**config.mk**
```make
export PLATFORM = asap7
export DESIGN_NAME = hazard_scoreboard
export DESIGN_NICKNAME = d
export VERILOG_FILES = /design/src/rtl/hazard_scoreboard.sv
export SDC_FILE = /design/constraint.sdc
export NUM_CORES = 1
export LEC_CHECK = 0
export BUFFER_PORTS_ARGS = -buffer_cell BUFx2_ASAP7_75t_R
export CAP_MARGIN = 25
export CORE_ASPECT_RATIO = 1.2
export CORE_UTILIZATION = 50
export CORNER = TC
export CTS_BUF_LIST = BUFx8_ASAP7_75t_R
export CTS_CLUSTER_DIAMETER = 50
export CTS_CLUSTER_SIZE = 10
export DETAILED_ROUTE_END_ITERATION = 12
export GPL_ROUTABILITY_DRIVEN = 1
export PLACE_DENSITY = 0.71
export SLEW_MARGIN = 20
export SYNTH_ARGS = -nofsm -noshare
export SYNTH_HDL_FRONTEND = slang
export SYNTH_SLANG_ARGS = --single-unit
```
**constraint.sdc**
```tcl
# times in ps, capacitances in fF
create_clock -name clk -period 480 [get_ports clk]
set_clock_uncertainty 15 [all_clocks]
set_input_delay 48 -clock clk [delete_from_list [all_inputs] [get_ports clk]]
set_output_delay 48 -clock clk [all_outputs]
set_load 2 [all_outputs]
```
**src/rtl/hazard_scoreboard.sv**
```systemverilog
// Per-register countdown scoreboard for pending writes; drives the ID-stage stall and, when
// built with HAZARD_FWD_EN, per-source bypass selects so dependents wait only for the bypass point.
module hazard_scoreboard #(
    parameter int unsigned ADDR_W = 5,
    parameter int unsigned LAT_W  = 3,
    parameter int unsigned PERF_W = 32
) (
    input  logic                     clk,
    input  logic                     rst_n,
    input  logic                     flush,
    input  logic                     src1_used,
    input  logic [ADDR_W-1:0]        src1,
    input  logic                     src2_used,
    input  logic [ADDR_W-1:0]        src2,
    input  logic                     issue_valid,
    input  logic                     issue_wr,
    input  logic [ADDR_W-1:0]        issue_dst,
    input  logic [LAT_W-1:0]         issue_lat,
    input  logic                     wb_valid,
    input  logic [ADDR_W-1:0]        wb_dst,
    output logic                     stall,
    output logic                     fwd1,
    output logic                     fwd2,
    output logic [(2**ADDR_W)-1:0]   busy,
    output logic [PERF_W-1:0]        stall_cycles
);

    localparam int unsigned NUM_REGS = 2**ADDR_W;

    logic [LAT_W-1:0]  cnt_q [NUM_REGS];
    logic [LAT_W-1:0]  cnt_d [NUM_REGS];
    logic [PERF_W-1:0] stall_cycles_q;
    logic [PERF_W-1:0] stall_cycles_d;

    logic              hit1;
    logic              hit2;
    logic [LAT_W-1:0]  cnt_src1;
    logic [LAT_W-1:0]  cnt_src2;
    logic              wait1;
    logic              wait2;
    logic              issue_fire;

    // Hazard detection on the two ID-stage sources; register 0 never participates
    always_comb begin
        hit1     = src1_used && (src1 != '0);
        hit2     = src2_used && (src2 != '0);
        cnt_src1 = cnt_q[src1];
        cnt_src2 = cnt_q[src2];
`ifdef HAZARD_FWD_EN
        wait1 = hit1 && (cnt_src1 > LAT_W'(1));
        wait2 = hit2 && (cnt_src2 > LAT_W'(1));
        stall = wait1 || wait2;
        fwd1  = hit1 && (cnt_src1 == LAT_W'(1)) && !stall;
        fwd2  = hit2 && (cnt_src2 == LAT_W'(1)) && !stall;
`else
        wait1 = hit1 && (cnt_src1 != '0);
        wait2 = hit2 && (cnt_src2 != '0);
        stall = wait1 || wait2;
        fwd1  = 1'b0;
        fwd2  = 1'b0;
`endif
        issue_fire = issue_valid && !stall && !flush;
    end

    // Next counter values: flush, then issue (WAW beats early writeback), then writeback, then countdown
    always_comb begin
        for (int unsigned r = 0; r < NUM_REGS; r++) begin
            cnt_d[r] = cnt_q[r];
            if (r == 0) begin
                cnt_d[r] = '0;
            end else if (flush) begin
                cnt_d[r] = '0;
            end else if (issue_fire && issue_wr && (issue_dst == ADDR_W'(r))) begin
                cnt_d[r] = issue_lat;
            end else if (wb_valid && (wb_dst == ADDR_W'(r))) begin
                cnt_d[r] = '0;
            end else if (cnt_q[r] != '0) begin
                cnt_d[r] = cnt_q[r] - LAT_W'(1);
            end
        end
    end

    always_comb begin
        stall_cycles_d = stall_cycles_q;
        if (stall && !flush && (stall_cycles_q != '1)) begin
            stall_cycles_d = stall_cycles_q + PERF_W'(1);
        end
    end

    always_comb begin
        for (int unsigned r = 0; r < NUM_REGS; r++) begin
            busy[r] = (cnt_q[r] != '0);
        end
    end

    assign stall_cycles = stall_cycles_q;

    always_ff @(posedge clk or negedge rst_n) begin
        if (!rst_n) begin
            for (int unsigned r = 0; r < NUM_REGS; r++) begin
                cnt_q[r] <= '0;
            end
            stall_cycles_q <= '0;
        end else begin
            for (int unsigned r = 0; r < NUM_REGS; r++) begin
                cnt_q[r] <= cnt_d[r];
            end
            stall_cycles_q <= stall_cycles_d;
        end
    end

endmodule
```
**asap7_excerpts/config.mk**
```make
# Some lines of asap7/config.mk
# A value set with ?= is a default, which the design's own settings replace.
export DONT_USE_CELLS          = *x1p*_ASAP7* *xp*_ASAP7*
export DONT_USE_CELLS          += SDF* ICG*
export MIN_ROUTING_LAYER       ?= M2
export MIN_CLK_ROUTING_LAYER   ?= M4
export MAX_ROUTING_LAYER       ?= M7
```
**asap7_excerpts/tech.lef**
```lef
# Some lines of asap7/lef/asap7_tech_1x_201209.lef
LAYER M1
  TYPE ROUTING ;
  DIRECTION VERTICAL ;
  PITCH 0.036 ;
  WIDTH 0.018 ;
END M1
LAYER M2
  TYPE ROUTING ;
  DIRECTION HORIZONTAL ;
  WIDTH 0.018 ;
  PITCH 0.045 0.036 ;
END M2
LAYER M3
  TYPE ROUTING ;
  DIRECTION VERTICAL ;
  PITCH 0.036 ;
  WIDTH 0.018 ;
END M3
LAYER M4
  TYPE ROUTING ;
  DIRECTION HORIZONTAL ;
  PITCH 0.048 ;
  WIDTH 0.024 ;
END M4
LAYER M5
  TYPE ROUTING ;
  DIRECTION VERTICAL ;
  PITCH 0.048 ;
  WIDTH 0.024 ;
END M5
LAYER M6
  TYPE ROUTING ;
  DIRECTION HORIZONTAL ;
  PITCH 0.064 ;
  WIDTH 0.032 ;
END M6
LAYER M7
  TYPE ROUTING ;
  DIRECTION VERTICAL ;
  PITCH 0.064 ;
  WIDTH 0.032 ;
  TYPE ROUTING ;
  DIRECTION VERTICAL ;
END M7
# Some lines of asap7/lef/asap7sc7p5t_28_R_1x_220121a.lef
SITE asap7sc7p5t
  CLASS CORE ;
  SIZE 0.054 BY 0.270 ;
END asap7sc7p5t
```
**asap7_excerpts/setRC.tcl**
```tcl
# Some lines of asap7/setRC.tcl
# kohm/um and fF/um, for estimates until the routed wires are extracted.
set_layer_rc -layer M2 -resistance 4.62311E-02 -capacitance 1.84542E-01
set_layer_rc -layer M3 -resistance 3.63251E-02 -capacitance 1.53955E-01
set_layer_rc -layer M4 -resistance 2.03083E-02 -capacitance 1.89434E-01
set_layer_rc -layer M5 -resistance 1.93005E-02 -capacitance 1.71593E-01
set_layer_rc -layer M6 -resistance 1.18619E-02 -capacitance 1.76146E-01
set_layer_rc -layer M7 -resistance 1.25311E-02 -capacitance 1.47030E-01
set_wire_rc -signal -resistance 3.23151E-02 -capacitance 1.73323E-01
set_wire_rc -clock -resistance 5.13971E-02 -capacitance 1.44549E-01
```
**asap7_excerpts/cells.lib**
```liberty
/* Excerpt of the cell library that the flow read, with its values unchanged. It holds, for a
   selection of cell families, the type with the most total area after synthesis (run 1). It also
   covers part of the worst setup path after layout (run 1). Delay tables are given for some arcs of
   that path, cut to the rows and columns near its slews and loads. Where several tables fit an
   arc's edges, the slowest sets its delay; tables that set no delay on this path are left out. The
   other tables are samples, cut to their first index points. All files have the units and
   conditions of the first. Other cells, attributes and tables are omitted. */
/* asap7/lib/NLDM/asap7sc7p5t_AO_RVT_TT_nldm_211120.lib.gz */
library (asap7sc7p5t_AO_RVT_TT_nldm_211120) {
  delay_model : table_lookup;
  capacitive_load_unit (1,ff);
  leakage_power_unit : "1pW";
  time_unit : "1ps";
  voltage_unit : "1V";
  nom_temperature : 25;
  nom_voltage : 0.7;
  operating_conditions (PVT_0P7V_25C) {
    process : 1;
    temperature : 25;
    voltage : 0.7;
  }
  cell (AO21x1_ASAP7_75t_R) {
    area : 0.08748;
    leakage_power () {
      value : 121.333;
    }
    pin (Y) {
      direction : output;
      function : "(A1 * A2) + (B)";
      max_capacitance : 46.08;
    }
    pin (A1) {
      direction : input;
      capacitance : 0.556025;
      rise_capacitance : 0.556025;
      fall_capacitance : 0.547479;
    }
    pin (A2) {
      direction : input;
      capacitance : 0.57002;
      rise_capacitance : 0.57002;
      fall_capacitance : 0.56961;
    }
    pin (B) {
      direction : input;
      capacitance : 0.570737;
      rise_capacitance : 0.56451;
      fall_capacitance : 0.570737;
    }
  }
}
/* asap7/lib/NLDM/asap7sc7p5t_INVBUF_RVT_TT_nldm_220122.lib.gz */
library (asap7sc7p5t_INVBUF_RVT_TT_nldm_211120) {
  lu_table_template (delay_template_7x7_x1) {
    variable_1 : input_net_transition;
    variable_2 : total_output_net_capacitance;
  }
  cell (BUFx2_ASAP7_75t_R) {
    area : 0.0729;
    pin (Y) {
      direction : output;
      function : "A";
      max_capacitance : 92.16;
      timing () {
        related_pin : "A";
        timing_sense : positive_unate;
        timing_type : combinational;
        cell_rise (delay_template_7x7_x1) {
          index_1 ("40, 80, 160");
          index_2 ("1.44, 2.88, 5.76");
          values ( \
            "27.6291, 31.04, 37.1229", \
            "34.9755, 38.488, 44.615", \
            "44.65, 48.4698, 54.6971" \
          );
        }
      }
    }
    pin (A) {
      direction : input;
      capacitance : 0.534279;
      rise_capacitance : 0.534279;
      fall_capacitance : 0.53423;
    }
  }
  cell (INVx2_ASAP7_75t_R) {
    area : 0.05832;
    pin (Y) {
      direction : output;
      function : "!A";
      max_capacitance : 92.16;
      timing () {
        related_pin : "A";
        timing_sense : negative_unate;
        timing_type : combinational;
        cell_rise (delay_template_7x7_x1) {
          index_1 ("10, 20, 40");
          index_2 ("5.76, 11.52");
          values ( \
            "16.9408, 28.3718", \
            "20.7805, 32.1129", \
            "27.8112, 39.6002" \
          );
        }
      }
    }
    pin (A) {
      direction : input;
      capacitance : 1.19281;
      rise_capacitance : 1.19281;
      fall_capacitance : 1.19161;
    }
  }
}
/* asap7/lib/NLDM/asap7sc7p5t_OA_RVT_TT_nldm_211120.lib.gz */
library (asap7sc7p5t_OA_RVT_TT_nldm_211120) {
  lu_table_template (delay_template_7x7_x1) {
    variable_1 : input_net_transition;
    variable_2 : total_output_net_capacitance;
  }
  cell (OA211x2_ASAP7_75t_R) {
    area : 0.11664;
    pin (Y) {
      direction : output;
      function : "(A1 * B * C) + (A2 * B * C)";
      max_capacitance : 92.16;
      timing () {
        related_pin : "B";
        timing_sense : positive_unate;
        timing_type : combinational;
        when : "(A1 * A2 * C)";
        cell_fall (delay_template_7x7_x1) {
          index_1 ("10, 20");
          index_2 ("1.44, 2.88");
          values ( \
            "36.8354, 40.8781", \
            "40.1358, 44.159" \
          );
        }
      }
    }
    pin (A1) {
      direction : input;
      capacitance : 0.488092;
      rise_capacitance : 0.483123;
      fall_capacitance : 0.488092;
    }
    pin (A2) {
      direction : input;
      capacitance : 0.516908;
      rise_capacitance : 0.516651;
      fall_capacitance : 0.516908;
    }
    pin (B) {
      direction : input;
      capacitance : 0.393812;
      rise_capacitance : 0.393812;
      fall_capacitance : 0.387549;
    }
    pin (C) {
      direction : input;
      capacitance : 0.404454;
      rise_capacitance : 0.404454;
      fall_capacitance : 0.395856;
    }
  }
}
/* asap7/lib/NLDM/asap7sc7p5t_SEQ_RVT_TT_nldm_220123.lib */
library (asap7sc7p5t_SEQ_RVT_TT_nldm_220123) {
  lu_table_template (delay_template_7x7) {
    variable_1 : input_net_transition;
    variable_2 : total_output_net_capacitance;
  }
  power_lut_template (passive_power_template_7x1) {
    variable_1 : input_transition_time;
  }
  cell (DFFASRHQNx1_ASAP7_75t_R) {
    area : 0.37908;
    leakage_power () {
      value : 288.555;
    }
    pin (QN) {
      direction : output;
      function : "IQN";
      max_capacitance : 46.08;
      timing () {
        related_pin : "CLK";
        timing_sense : non_unate;
        timing_type : rising_edge;
        cell_fall (delay_template_7x7) {
          index_1 ("5, 10, 20");
          index_2 ("2.88, 5.76, 11.52");
          values ( \
            "67.2161, 80.6453, 102.26", \
            "68.9454, 82.3745, 103.994", \
            "72.3062, 85.7377, 107.359" \
          );
        }
      }
    }
    pin (CLK) {
      direction : input;
      capacitance : 0.462899;
      rise_capacitance : 0.462899;
      fall_capacitance : 0.461096;
      internal_power () {
        when : "(!D * !RESETN * !SETN * !QN)";
        rise_power (passive_power_template_7x1) {
          index_1 ("5, 10, 20");
          values ( \
            "0.267014, 0.264108, 0.259228" \
          );
        }
      }
    }
    pin (D) {
      direction : input;
      capacitance : 0.561679;
      rise_capacitance : 0.561679;
      fall_capacitance : 0.558755;
    }
    pin (RESETN) {
      direction : input;
      capacitance : 0.73979;
      rise_capacitance : 0.73979;
      fall_capacitance : 0.737324;
    }
    pin (SETN) {
      direction : input;
      capacitance : 1.07945;
      rise_capacitance : 1.07724;
      fall_capacitance : 1.07945;
    }
    ff (IQN,IQNN) {
      clear : "!SETN";
      clocked_on : "CLK";
      next_state : "!D";
      preset : "!RESETN";
    }
  }
}
/* asap7/lib/NLDM/asap7sc7p5t_SIMPLE_RVT_TT_nldm_211120.lib.gz */
library (asap7sc7p5t_SIMPLE_RVT_TT_nldm_211120) {
  lu_table_template (delay_template_7x7_x1) {
    variable_1 : input_net_transition;
    variable_2 : total_output_net_capacitance;
  }
  cell (AND2x2_ASAP7_75t_R) {
    area : 0.08748;
    leakage_power () {
      value : 149.786;
    }
    pin (Y) {
      direction : output;
      function : "(A * B)";
      max_capacitance : 92.16;
    }
    pin (A) {
      direction : input;
      capacitance : 0.483326;
      rise_capacitance : 0.483326;
      fall_capacitance : 0.470103;
    }
    pin (B) {
      direction : input;
      capacitance : 0.526322;
      rise_capacitance : 0.526025;
      fall_capacitance : 0.526322;
    }
  }
  cell (AND3x1_ASAP7_75t_R) {
    area : 0.08748;
    pin (Y) {
      direction : output;
      function : "(A * B * C)";
      max_capacitance : 46.08;
      timing () {
        related_pin : "B";
        timing_sense : positive_unate;
        timing_type : combinational;
        cell_fall (delay_template_7x7_x1) {
          index_1 ("40, 80, 160");
          index_2 ("5.76, 11.52");
          values ( \
            "42.161, 60.903", \
            "49.4251, 68.2475", \
            "59.1919, 78.0458" \
          );
        }
      }
    }
    pin (A) {
      direction : input;
      capacitance : 0.589755;
      rise_capacitance : 0.589102;
      fall_capacitance : 0.589755;
    }
    pin (B) {
      direction : input;
      capacitance : 0.553015;
      rise_capacitance : 0.553015;
      fall_capacitance : 0.541101;
    }
    pin (C) {
      direction : input;
      capacitance : 0.55229;
      rise_capacitance : 0.55229;
      fall_capacitance : 0.539277;
    }
  }
  cell (OR3x1_ASAP7_75t_R) {
    area : 0.08748;
    pin (Y) {
      direction : output;
      function : "(A) + (B) + (C)";
      max_capacitance : 46.08;
      timing () {
        related_pin : "C";
        timing_sense : positive_unate;
        timing_type : combinational;
        cell_fall (delay_template_7x7_x1) {
          index_1 ("20, 40, 80, 160");
          index_2 ("0.72, 1.44");
          values ( \
            "31.1625, 34.7543", \
            "34.8504, 38.4776", \
            "40.131, 43.9123", \
            "47.9471, 51.9898" \
          );
        }
      }
    }
    pin (A) {
      direction : input;
      capacitance : 0.591509;
      rise_capacitance : 0.591509;
      fall_capacitance : 0.589412;
    }
    pin (B) {
      direction : input;
      capacitance : 0.553062;
      rise_capacitance : 0.541743;
      fall_capacitance : 0.553062;
    }
    pin (C) {
      direction : input;
      capacitance : 0.553348;
      rise_capacitance : 0.540973;
      fall_capacitance : 0.553348;
    }
  }
  cell (OR4x1_ASAP7_75t_R) {
    area : 0.10206;
    leakage_power () {
      value : 88.8269;
    }
    pin (Y) {
      direction : output;
      function : "(A) + (B) + (C) + (D)";
      max_capacitance : 46.08;
    }
    pin (A) {
      direction : input;
      capacitance : 0.596175;
      rise_capacitance : 0.596175;
      fall_capacitance : 0.592498;
    }
    pin (B) {
      direction : input;
      capacitance : 0.551855;
      rise_capacitance : 0.541074;
      fall_capacitance : 0.551855;
    }
    pin (C) {
      direction : input;
      capacitance : 0.547777;
      rise_capacitance : 0.537029;
      fall_capacitance : 0.547777;
    }
    pin (D) {
      direction : input;
      capacitance : 0.567232;
      rise_capacitance : 0.554792;
      fall_capacitance : 0.567232;
    }
  }
}
```
# Yosys cells after proc, flatten, opt, wreduce, memory -nomap -nowiden
# Index checks and enable logic that the tools add are counted.
# totals
out_inout_bits	67
in_bits	31
ff_bits	125
elab_cells	401
# op_classes
reduce_logical	140
order_cmp	2
bitwise_logic	2
n_addsub	32
n_mux	130
eq_ne	63
# op_table
op	count
3-bit 2-to-1 mux	128
5-bit equality test, second input constant	32
4-bit nonzero test	31
3-bit nonzero test	33
3-bit by 1-bit subtractor with 3-bit output, second input constant	31
5-bit by 4-bit equality test with 1-bit output, second input constant	16
1-bit logical AND	71
5-bit by 3-bit equality test with 1-bit output, second input constant	8
32-bit by 1-bit adder with 32-bit output, second input constant	1
32-bit != test, second input constant	1
3-bit binary-select mux with 5-bit select	2
5-bit by 2-bit equality test with 1-bit output, second input constant	4
6-bit >= comparator, second input constant	2
5-bit inverter with 6-bit output	2
5-bit by 1-bit equality test with 1-bit output, second input constant	2
5-bit nonzero test	2
1-bit logical NOT	2
1-bit logical OR	1

# Depth between registers and ports, before layout
# Gate-level depths: netlist (run 1).
# logic_depth
depth_word	14
depth_mapped	12
depth_no_buf	10

# Least setup slack after synthesis (run 1)
# OpenSTA, ideal clock, no wires.
# synth_timing
path_kind	register to register
start	reg stall_cycles_q[1], in the netlist stall_cycles[1]
end	reg stall_cycles_q[12], in the netlist stall_cycles[12]
path_stages_with_launch	11
required_ps	436.4
arrival_ps	375.3
setup_time_ps	28.6
path_buffers	2
setup_slack_ps	61.1
synth_period_minus_slack_ps	418.9
cell_sequence	DFFASRHQNx1 > OR5x1 > OR5x1 > OR5x1 > BUFx3 > NOR2x2 > AO21x1 > BUFx6f > OR4x2 > NOR3x1 > XNOR2x1
# synth_between
elab_chain_cells	2
elab_cells_between_ends	3
# synth_rtl
element	line	text
from (decl)	32	logic [PERF_W-1:0] stall_cycles_q;
from (signal assigned)	108	stall_cycles_q <= stall_cycles_d;
branches (longest 2 deep; another with 32-bit by 1-bit adder with 32-bit output)	n/a	
# Parallel ways; which one is timed is not known.
# A chain may end at the register's enable or synchronous reset.

# Worst setup path after layout (run 1)
# layout_timing
start	reg cnt_q[81] (netlist name)
end	out stall
# layout_between
elab_chain_cells	6
elab_cells_between_ends	11
# layout_rtl
element	line	text
from (decl)	30	logic [LAT_W-1:0] cnt_q [NUM_REGS];
from (signal, indexed assignment)	106	cnt_q[r] <= cnt_d[r];
3-bit binary-select mux with 5-bit select, on equally long branches	47, 48	
3-bit 2-to-1 mux, on equally long branches (2 in a row)	47, 48	
3-bit nonzero test, on equally long branches	56, 57	
1-bit logical AND, on equally long branches	56, 57	
1-bit logical OR (*)	58	stall = wait1 || wait2;
to (decl)	21	output logic stall,
# Mark *: on every way between the ends. The rest lies on a longest branch, timed or not. The select of a mux whose other input is x is not followed.

# Use of the excerpt's cells after synthesis (run 1)
# synth_cell_usage
cell_type	count	area_um2
DFFASRHQNx1	125	47.385
AO21x1	112	9.798
OR4x1	69	7.042
AND2x2	70	6.124
AND3x1	65	5.686
BUFx2	44	3.208
OR3x1	31	2.712
OA211x2	23	2.683
INVx2	1	0.058
other types (32)	457	46.379
total	997	131.074

# Cell delays on the worst setup path of the routed design (run 1)
# Extracted parasitics: loads include the wires, and delays are computed at the effective capacitance, not at the whole load.
# layout_path_start
path_kind	register to output
launch_clock_arrival_ps	64.1
# layout_arcs
cell_type	pins	edge_in_out	wire_delay_in_ps	input_transition_ps	load_fF	arc_delay_ps	t_out_ps
DFFASRHQNx1	CLK to QN	rise to fall	0.0	17.4	3.10	72.3	136.5
AND3x1	B to Y	fall to fall	0.2	40.0	6.16	42.6	179.3
OR3x1	C to Y	fall to fall	1.8	47.9	0.69	35.7	216.8
AND4x1	D to Y	fall to fall	0.1	12.3	0.75	18.7	235.6
OR4x1	C to Y	fall to fall	0.1	8.8	0.47	35.3	271.0
OA211x2	B to Y	fall to fall	0.0	12.0	0.72	35.5	306.5
OA21x2	A2 to Y	fall to fall	0.1	12.9	4.77	32.7	339.3
INVx2	A to Y	fall to rise	1.2	24.3	9.23	28.1	368.6
BUFx2	A to Y	rise to rise	2.4	47.1	2.13	30.5	401.5
# layout_path_end
arrival_ps	401.7
required_ps	417.0
setup_slack_ps	15.3

==> impl_metrics.env, run 1 <==
export IMPL_cts_made_buffers=17
export IMPL_place_congestion=0.671
export IMPL_synthToLayoutAreaGrowth_pct=13.9
export IMPL_place_area_um2=145
export IMPL_synthArstFlopShare_pct=100
export IMPL_synth_area_leader_cell="DFFASRHQNx1"
export IMPL_pin_count=98
export IMPL_drtAntennaViolNets=0
export IMPL_synth_area_per_cell_um2=0.131
export IMPL_endpoint_kind="output port"
export IMPL_dpl_cell_count=1310
export IMPL_dpl_hpwl_um=2400
export IMPL_p_seq_share_pct=31.8
export IMPL_vias_per_cell=7.79
export IMPL_coreArea_um2=259
export IMPL_finalCritPeriodShare_pct=96.8
export IMPL_r2r_cells=9
export IMPL_pre_cts_ws_ps=22.3
export IMPL_drv_slew=0
export IMPL_drt_iter0_drc=278
export IMPL_grt_pass1_vias=9444
export IMPL_cap_violations=0
export IMPL_gr_usage_all_layers_pct=11.8
export IMPL_peakVddDrop_v=0.00231
export IMPL_p_int_mw=0.516
export IMPL_cts_tree="done"
export IMPL_route_detailed_drc=0
export IMPL_finalHoldViolCount=0
export IMPL_p_leak_nw=113
export IMPL_grt_overflow_total=0
export IMPL_synthTopCellsByArea="DFFASRHQNx1 (36%), AO21x1 (7.5%), OR4x1 (5.4%), AOI21x1 (5.1%), AND2x2 (4.7%)"
export IMPL_status="finished clean"
export IMPL_grt_start_max_net_pins=74
export IMPL_synth_cell_types=41
export IMPL_wl_m3_um=1680
export IMPL_htreeDepth=4
export IMPL_cp_top_family="simple AND/OR/NAND/NOR gates"
export IMPL_fmax_ghz=2.15
export IMPL_cp_arrival_ps=402
export IMPL_relSlewSlack_pct=14.7
export IMPL_rsz0062_at_grt="no"
export IMPL_m4WireLength_um=376
export IMPL_via_count=10463
export IMPL_ys_seq_elements=125
export IMPL_cts_setup_buffers=0
export IMPL_syn_instance_count=997
export IMPL_port_buffer_count=94
export IMPL_die_h_um=19.7
export IMPL_design_area_um2=149
export IMPL_wl_per_cell_um=2.40
export IMPL_ys_seq_area_share_pct=36.2
export IMPL_worstSkewPairLatency_ps=66
export IMPL_n_fill_cell=1514
export IMPL_clk_pin_slew_worst_paths_ps=17
export IMPL_drt_m2_wl_um=1090
export IMPL_period_minus_slack_ps=465
export IMPL_seq_area_um2=47.4
export IMPL_cts_sinks=125
export IMPL_power_frac_comb_pct=35.2
export IMPL_cp_slowest_cell="DFFASRHQNx1"
export IMPL_multi_input_area_um2=74.1
export IMPL_tightest_slew_ps=273
export IMPL_holdWs_ps=1.98
export IMPL_power_mw=0.845
export IMPL_holdCritPathClass="in2async"
export IMPL_cp_buffers_inverters=2
export IMPL_clock_path_buffers=2
export IMPL_rows=65
export IMPL_cp_start_kind="register"
export IMPL_synthFlopType="DFFASRHQNx1"
export IMPL_critPathLaunch="cnt_q[81]$_DFFE_PN0P_"
export IMPL_r2r_start="cnt_q[81]$_DFFE_PN0P_"
export IMPL_fin_util_pct=57.7
export IMPL_yosysTopAreaCellShare_pct=36.2
export IMPL_yosys_warnings=1
export IMPL_antenna_cells=0
export IMPL_die_area_um2=331
export IMPL_setup_tns_ps=0
export IMPL_setup_viol=0
export IMPL_die_w_um=16.8
export IMPL_drive_above_1_share_pct=27.3
export IMPL_sw_frac_of_total_pct=39.0
export IMPL_p_clk_share_pct=33.0
export IMPL_cp_data_required_time_ps=417
export IMPL_cpPeakStageDelay_ps=72
export IMPL_crit_type="reg2out"
export IMPL_pwr_density_cell_mw_per_mm2=5660
export IMPL_worstPathMaxFanout=11
export IMPL_cp_num_cells=8
export IMPL_crit_chain="AND3x1 -> OR3x1 -> AND4x1 -> OR4x1 -> OA211x2 -> OA21x2 -> INVx2 -> BUFx2"
export IMPL_grt_pass1_wl_um=4940
export IMPL_synth_area_um2=131
export IMPL_cts_root_buf="BUFx8"
export IMPL_worst_slack_ps=15.3
export IMPL_fin_cells=1343
export IMPL_final_nets=1231
export IMPL_initial_utilization_pct=50.7
export IMPL_drt_pass1_iter_count=4
export IMPL_wl_um=3230
export IMPL_p_switching_mw=0.330
-- cells in the mapped netlist (2+ instances only) --
cell,instances
AO21x1,112
AND3x1,65
AND5x1,9
AOI211x1,12
AO31x2,3
BUFx2,44
XNOR2x1,3
OR2x2,5
AND4x1,33
OAI21x1,14
XNOR2x2,31
AOI221x1,5
OR5x1,17
OR4x1,69
BUFx6f,2
BUFx3,12
OR3x1,31
AND2x2,70
NOR3x1,6
NAND2x1,33
NOR2x1,33
OA21x2,27
INVx1,113
NAND3x1,4
XOR2x2,17
OR4x2,2
OA211x2,23
AOI21x1,57
AO221x1,9
DFFASRHQNx1,125
-- layout by cell type, fill, tap and decap left out, types with 5 or more instances in the layout --
cell / count
XNOR2x2: 31
NOR2x1: 33
OR3x1: 31
AND2x2: 70
AOI21x1: 57
OAI21x1: 14
AOI211x1: 12
XOR2x2: 17
INVx4: 5
AND3x1: 65
DFFASRHQNx1: 125
OA211x2: 23
BUFx2: 94
NOR3x1: 6
AOI221x1: 5
OR5x1: 17
BUFx3: 18
OR2x2: 5
AND5x1: 9
OA21x2: 27
NAND2x1: 33
BUFx8: 19
OR4x1: 69
AO21x1: 112
AO221x1: 9
TIEHIx1: 125
AND4x1: 33
INVx1: 113
-- cell families (layout without fill, tap and decap cells) --
group | count (synthesis) | after routing | synth area share (%)
other cells | 2 | 128 | 0.0667
xor+xnor | 51 | 51 | 6.27
buf+inv | 172 | 262 | 7.29
compound gates | 268 | 268 | 22.5
simple gates | 379 | 379 | 27.7
flops | 125 | 125 | 36.2
-- worst register-to-register path: stages, from the launching register on --
cell and delay (ps):
DFFASRHQNx1 72, AND3x1 43, OR3x1 38, AND4x1 19
OR4x1 35, OA211x2 36, OA21x2 33, BUFx10 37
OR5x1 86, XNOR2x2 30
-- per-layer routing --
metal | global-route usage [%] | part of all wire, % | vias to the layer above
M1 | - | - | 3838
M2 | 25.9 | 34 | 5829
M3 | 25.1 | 52 | 721
M4 | 3.55 | 12 | 75
M5 | 2.62 | 2.4 | 0
M6 | 0 | 0 | 0
M7 | 0 | 0 | -
-- what timing repair did --
action	CTS	global route
hold buffers	1	0
gates resized for setup	0	0
hold endpoints to repair	16	0
endpoints found under the setup margin	0	0
-- cell type report --
class | instances | area share, %
Multi-Input combinational cell | 698 | 49.6
Sequential cell | 125 | 31.7
Timing Repair Buffer | 116 | 6.07
Tie cell | 128 | 3.75
Inverter | 114 | 3.35
Tap cell | 130 | 2.54
Clock buffer | 19 | 2.23
Clock inverter | 13 | 0.742
-- sequential cells by signal, summed over array words and instances, names as in the netlist --
name,count
cnt_q,93
stall_cycles,32
-- path summary, 6_finish.rpt --
| path | slack, ps | to |
|---|---|---|
| max reg2reg | 17 | stall_cycles[20]$_DFFE_PN0P_ |
| max | 15 | stall |
| min reg2reg | 48 | stall_cycles[25]$_DFFE_PN0P_ |
| min | 2 | stall_cycles[8]$_DFFE_PN0P_ |
| max in group asynchronous | 325 | cnt_q[17]$_DFFE_PN0P_ |
| min in group clk | 11 | cnt_q[23]$_DFFE_PN0P_ |
-- power by group through the flow --
stage	Clock (mW)	Combinational, mW	Sequential (mW)
2_1_floorplan	0	0.223	0.271
3_3_place_gp	0	0.295	0.273
3_5_place_dp	0	0.296	0.273
4_1_cts	0.280	0.297	0.268
5_1_grt	0.290	0.311	0.270
6_report	0.279	0.297	0.269
Note: power is estimated with default switching activity, not from simulation.
==> run 2: changes to the inputs <==
- CTS_BUF_LIST: BUFx8_ASAP7_75t_R -> BUFx4_ASAP7_75t_R
==> run 2 against run 1 <==
Final area shrank 0.13%. First-iteration DRC count grew 9.7%. Clock power shrank 27%. Hold slack gained 6.4 ps. Utilization shrank 0.073 points. Sequential power is essentially flat. Global-route usage grew 0.078 points. Power shrank 8.4%. Critical path depth grew 1. Largest power group unchanged.
==> impl_metrics.env, run 2 (synthesized netlist as in run 1, its figures left out) <==
export IMPL_p_switching_mw=0.326
export IMPL_cts_tree="done"
export IMPL_cts_sinks=125
export IMPL_vias_per_cell=7.75
export IMPL_p_int_mw=0.449
export IMPL_cp_arrival_ps=402
export IMPL_setup_viol=0
export IMPL_power_mw=0.774
export IMPL_fmax_ghz=2.15
export IMPL_die_w_um=16.8
export IMPL_clock_path_buffers=2
export IMPL_gr_usage_all_layers_pct=11.8
export IMPL_die_area_um2=331
export IMPL_most_common_layout_cells="DFFASRHQNx1 (125), TIEHIx1 (125), INVx1 (113), AO21x1 (112), BUFx2 (97)"
export IMPL_final_nets=1244
export IMPL_coreArea_um2=259
export IMPL_cp_data_required_time_ps=417
export IMPL_sw_frac_of_total_pct=42.1
export IMPL_drt_iter0_drc=305
export IMPL_wl_per_cell_um=2.39
export IMPL_cts_made_buffers=17
export IMPL_drt_pass1_iter_count=4
export IMPL_worstSkewPairLatency_ps=78
export IMPL_tightest_slew_ps=219
export IMPL_design_area_um2=149
export IMPL_setup_tns_ps=0
export IMPL_grt_pass1_wl_um=4960
export IMPL_htreeDepth=4
export IMPL_crit_type="reg2out"
export IMPL_place_congestion=0.671
export IMPL_power_frac_comb_pct=39.0
export IMPL_status="finished clean"
export IMPL_p_clk_share_pct=26.5
export IMPL_cts_root_buf="BUFx4"
export IMPL_port_buffer_count=94
export IMPL_grt_pass1_vias=9484
export IMPL_fin_util_pct=57.6
export IMPL_synthToLayoutAreaGrowth_pct=13.8
export IMPL_clk_pin_slew_worst_paths_ps=25
export IMPL_finalHoldViolCount=0
export IMPL_holdCritPathClass="in2async"
export IMPL_pin_count=98
export IMPL_initial_utilization_pct=50.7
export IMPL_drtAntennaViolNets=0
export IMPL_drv_slew=0
export IMPL_via_count=10504
export IMPL_pre_cts_ws_ps=22.3
export IMPL_rows=65
export IMPL_pwr_density_cell_mw_per_mm2=5190
export IMPL_worstPathMaxFanout=11
export IMPL_largest_register_ffs=93
export IMPL_endpoint_kind="output port"
export IMPL_dpl_cell_count=1310
export IMPL_place_area_um2=145
export IMPL_fin_cells=1356
export IMPL_relSlewSlack_pct=31.6
export IMPL_regMostFlops="cnt_q"
export IMPL_dpl_hpwl_um=2400
export IMPL_cp_start_kind="register"
export IMPL_wl_um=3250
export IMPL_p_leak_nw=113
export IMPL_peakVddDrop_v=0.00196
export IMPL_grt_overflow_total=0
export IMPL_period_minus_slack_ps=465
export IMPL_p_seq_share_pct=34.5
export IMPL_drive_above_1_share_pct=28.4
export IMPL_worst_slack_ps=14.8
export IMPL_route_detailed_drc=0
export IMPL_finalCritPeriodShare_pct=96.9
export IMPL_holdWs_ps=8.40
export IMPL_die_h_um=19.7
export IMPL_grt_start_max_net_pins=74
export IMPL_antenna_cells=0
export IMPL_cap_violations=0
-- run 2: cell count changes in the layout (fill, tap and decap cells not counted), sizes merged --
cell | before | now
BUF | 135 | 146
INV | 127 | 129
-- run 2: cell type report --
type | count | area [um2]
Tie cell | 128 | 5.60
Timing Repair Buffer | 129 | 10.2
Tap cell | 130 | 3.79
Multi-Input combinational cell | 698 | 74.2
Fill cell | 1530 | 110
Inverter | 114 | 5.02
Sequential cell | 125 | 47.4
Clock buffer | 17 | 1.74
Clock inverter | 15 | 1.22
-- run 2: worst max-delay path, cell delays in order (launching register included) --
cell	delay [ps]
DFFASRHQNx1	73
AND3x1	37
INVx1	20
AND3x1	28
OA31x2	28
AOI211x1	16
OR5x1	41
OA21x2	28
INVx3	23
BUFx2	28
-- run 2: power groups by stage --
stage	Sequential [mW]	Combinational (mW)	Clock [mW]
2_1_floorplan	0.271	0.223	0
3_3_place_gp	0.273	0.295	0
3_5_place_dp	0.273	0.296	0
4_1_cts	0.267	0.297	0.206
5_1_grt	0.269	0.316	0.216
6_report	0.267	0.302	0.205
-- run 2: layer usage --
layer / share of wire [%] / global-route usage, % / wire [um]
M7: 0 / 0 / 0
M6: 0 / 0 / 0
M5: 2.6 / 2.74 / 84
M4: 12 / 3.48 / 390
M3: 52 / 25.5 / 1700
M2: 33 / 25.8 / 1070
-- run 2: timing repair --
action	4_1_cts	5_1_grt
hold buffers	4	0
setup buffers	0	10
hold endpoints to repair	52	0
gates resized for setup	0	5
setup endpoints to repair	0	1
-- run 2: path summary, 6_finish.rpt --
| path | cells past startpoint | slack (ps) | end | from |
|---|---|---|---|---|
| min in group clk | 4 | 16 | stall_cycles[31]$_DFFE_PN0P_ | flush |
| min | 3 | 8 | stall_cycles[13]$_DFFE_PN0P_ | rst_n |
| max in group asynchronous | 4 | 341 | cnt_q[17]$_DFFE_PN0P_ | rst_n |
| max | 9 | 15 | stall | cnt_q[75]$_DFFE_PN0P_ |
| max reg2reg | 9 | 27 | stall_cycles[20]$_DFFE_PN0P_ | cnt_q[48]$_DFFE_PN0P_ |
| min reg2reg | 1 | 47 | stall_cycles[25]$_DFFE_PN0P_ | stall_cycles[25]$_DFFE_PN0P_ |
==> run 3: changes to the inputs <==
- CORE_UTILIZATION: 50 -> 25
- PLACE_DENSITY: 0.71 -> default
- clock period: 480 -> 541 ps (I/O delays scaled with it)
==> run 3 against run 2 <==
Clock-buffer cell count is 1 higher. Critical endpoint unchanged. Sequential share of layout area hardly changed. Non-clock buffer count is 21 lower. Largest power group unchanged. Power is 11% lower. Final area is 0.16% lower.
==> impl_metrics.env, run 3 (synthesized netlist as in run 1, its figures left out) <==
export IMPL_route_detailed_drc=0
export IMPL_synthToLayoutAreaGrowth_pct=13.6
export IMPL_p_leak_nw=110
export IMPL_die_h_um=27.1
export IMPL_r2r_slack_ps=46
export IMPL_p_seq_share_pct=34.7
export IMPL_dpl_hpwl_um=2730
export IMPL_r2r_end="stall_cycles[20]$_DFFE_PN0P_"
export IMPL_cts_tree="done"
export IMPL_wl_um=3700
export IMPL_grt_overflow_total=0
export IMPL_period_minus_slack_ps=514
export IMPL_via_count=10544
export IMPL_p_int_mw=0.394
export IMPL_tightest_slew_ps=219
export IMPL_finalHoldViolCount=0
export IMPL_cp_slowest_cell="DFFASRHQNx1"
export IMPL_drv_slew=0
export IMPL_r2r_start="cnt_q[78]$_DFFE_PN0P_"
export IMPL_endpoint_kind="output port"
export IMPL_most_common_layout_cells="DFFASRHQNx1 (125), TIEHIx1 (125), INVx1 (113), AO21x1 (112), BUFx2 (96)"
export IMPL_die_w_um=22.9
export IMPL_cpPeakStageDelay_ps=74
export IMPL_crit_type="reg2out"
export IMPL_grt_pass1_vias=9350
export IMPL_relSlewSlack_pct=31.6
export IMPL_largest_register_ffs=93
export IMPL_drtAntennaViolNets=0
export IMPL_clock_path_buffers=2
export IMPL_finalCritPeriodShare_pct=95.0
export IMPL_clk_pin_slew_worst_paths_ps=24
export IMPL_cts_root_buf="BUFx4"
export IMPL_initial_utilization_pct=25.3
export IMPL_power_mw=0.689
export IMPL_worstPathMaxFanout=28
export IMPL_cts_setup_buffers=0
export IMPL_regMostFlops="cnt_q"
export IMPL_grt_start_max_net_pins=94
export IMPL_holdCritPathClass="in2async"
export IMPL_fmax_ghz=1.95
export IMPL_rows=92
export IMPL_die_area_um2=620
export IMPL_place_congestion=0.571
export IMPL_cts_sinks=125
export IMPL_cap_violations=0
export IMPL_cp_start_kind="register"
export IMPL_gr_usage_all_layers_pct=7.06
export IMPL_setup_tns_ps=0
export IMPL_crit_chain="AND3x1 -> INVx1 -> AO31x2 -> OA31x2 -> AOI211x1 -> OR5x1 -> OA21x2 -> INVx3 -> BUFx2"
export IMPL_cp_arrival_ps=445
export IMPL_p_switching_mw=0.295
export IMPL_setup_viol=0
export IMPL_htreeDepth=4
export IMPL_pin_count=98
export IMPL_sw_frac_of_total_pct=42.8
export IMPL_p_clk_share_pct=27.6
export IMPL_drt_pass1_iter_count=4
export IMPL_worstSkewPairLatency_ps=80
export IMPL_vias_per_cell=7.59
export IMPL_cts_made_buffers=17
export IMPL_port_buffer_count=94
export IMPL_rsz0062_at_grt="no"
export IMPL_peakVddDrop_v=0.00201
export IMPL_final_nets=1223
export IMPL_antenna_cells=0
export IMPL_drt_iter0_drc=289
export IMPL_wl_per_cell_um=2.66
export IMPL_coreArea_um2=518
export IMPL_cp_data_required_time_ps=472
export IMPL_r2r_cells=10
export IMPL_pwr_density_cell_mw_per_mm2=4630
export IMPL_status="finished clean"
export IMPL_grt_pass1_wl_um=5410
export IMPL_drive_above_1_share_pct=26.8
export IMPL_power_frac_comb_pct=37.7
[run 3: critical path, delay by kind of cell (launching register included)]
family	cells	cell delay [ps]
buf+inv	3	97
compound gates	4	96
simple gates	2	80
flops	1	74
[run 3: layout make-up]
class                   count  area, um2
fillers                  2399        369
multi-input cells         698       74.1
flip-flops and latches    125       47.4
repair buffers            108       8.46
tie cells                 128       5.60
well taps                 184       5.37
inverters                 114       5.02
clock buffers              18       1.84
clock inverters            14       1.20
[run 3: repair_timing]
| item | 4_1_cts | 5_1_grt |
|---|---|---|
| gates resized for setup | 0 | 1 |
| endpoints found under the setup margin | 0 | 1 |
| hold endpoints to repair | 32 | 20 |
| hold buffers | 2 | 1 |
[run 3: power by group through the flow]
stage / sequential, mW / clock (mW) / combinational, mW
CTS: 0.239 / 0.194 / 0.261
global route: 0.241 / 0.203 / 0.273
floorplan: 0.241 / 0 / 0.198
global placement: 0.244 / 0 / 0.259
finish: 0.239 / 0.190 / 0.260
detailed placement: 0.245 / 0 / 0.260
[run 3: worst max path at each step]
stage                                 from                      endpoint  slack [ps]  depth (start not counted)
3_3_place_gp                       src1[0]         cnt_q[45]$_DFFE_PN0P_          43                         11
5_1_grt              cnt_q[84]$_DFFE_PN0P_                         stall           6                          8
4_1_cts              cnt_q[84]$_DFFE_PN0P_                         stall           4                          8
3_5_place_dp                       src1[0]         cnt_q[12]$_DFFE_PN0P_          35                         11
2_1_floorplan  stall_cycles[1]$_DFFE_PN0P_  stall_cycles[12]$_DFFE_PN0P_         122                         10
6_report             cnt_q[78]$_DFFE_PN0P_                         stall          27                          9
[run 3: per-stage QoR]
step	area, um2	hold WS, ps	worst slack [ps]	instances	utilization, %
floorplan	137	17.9	122	1123	-
global placement	146	47.8	43.5	1354	28.1
detailed placement	146	48.0	34.9	1354	28.1
CTS	149	2.02	4.36	1388	28.7
global route	149	4.68	5.94	1389	28.8
finish	149	10.2	27.0	1389	28.8
[run 3: per-layer routing]
layer	routed length [um]	GRT usage (%)	share of wire, %	up-vias
M1	-	-	-	3821
M2	1350	15.4	36	5929
M3	1840	14.6	50	705
M4	373	2.18	10	87
M5	131	2.06	3.5	2
M6	0	0	0	0
M7	0	0	0	-
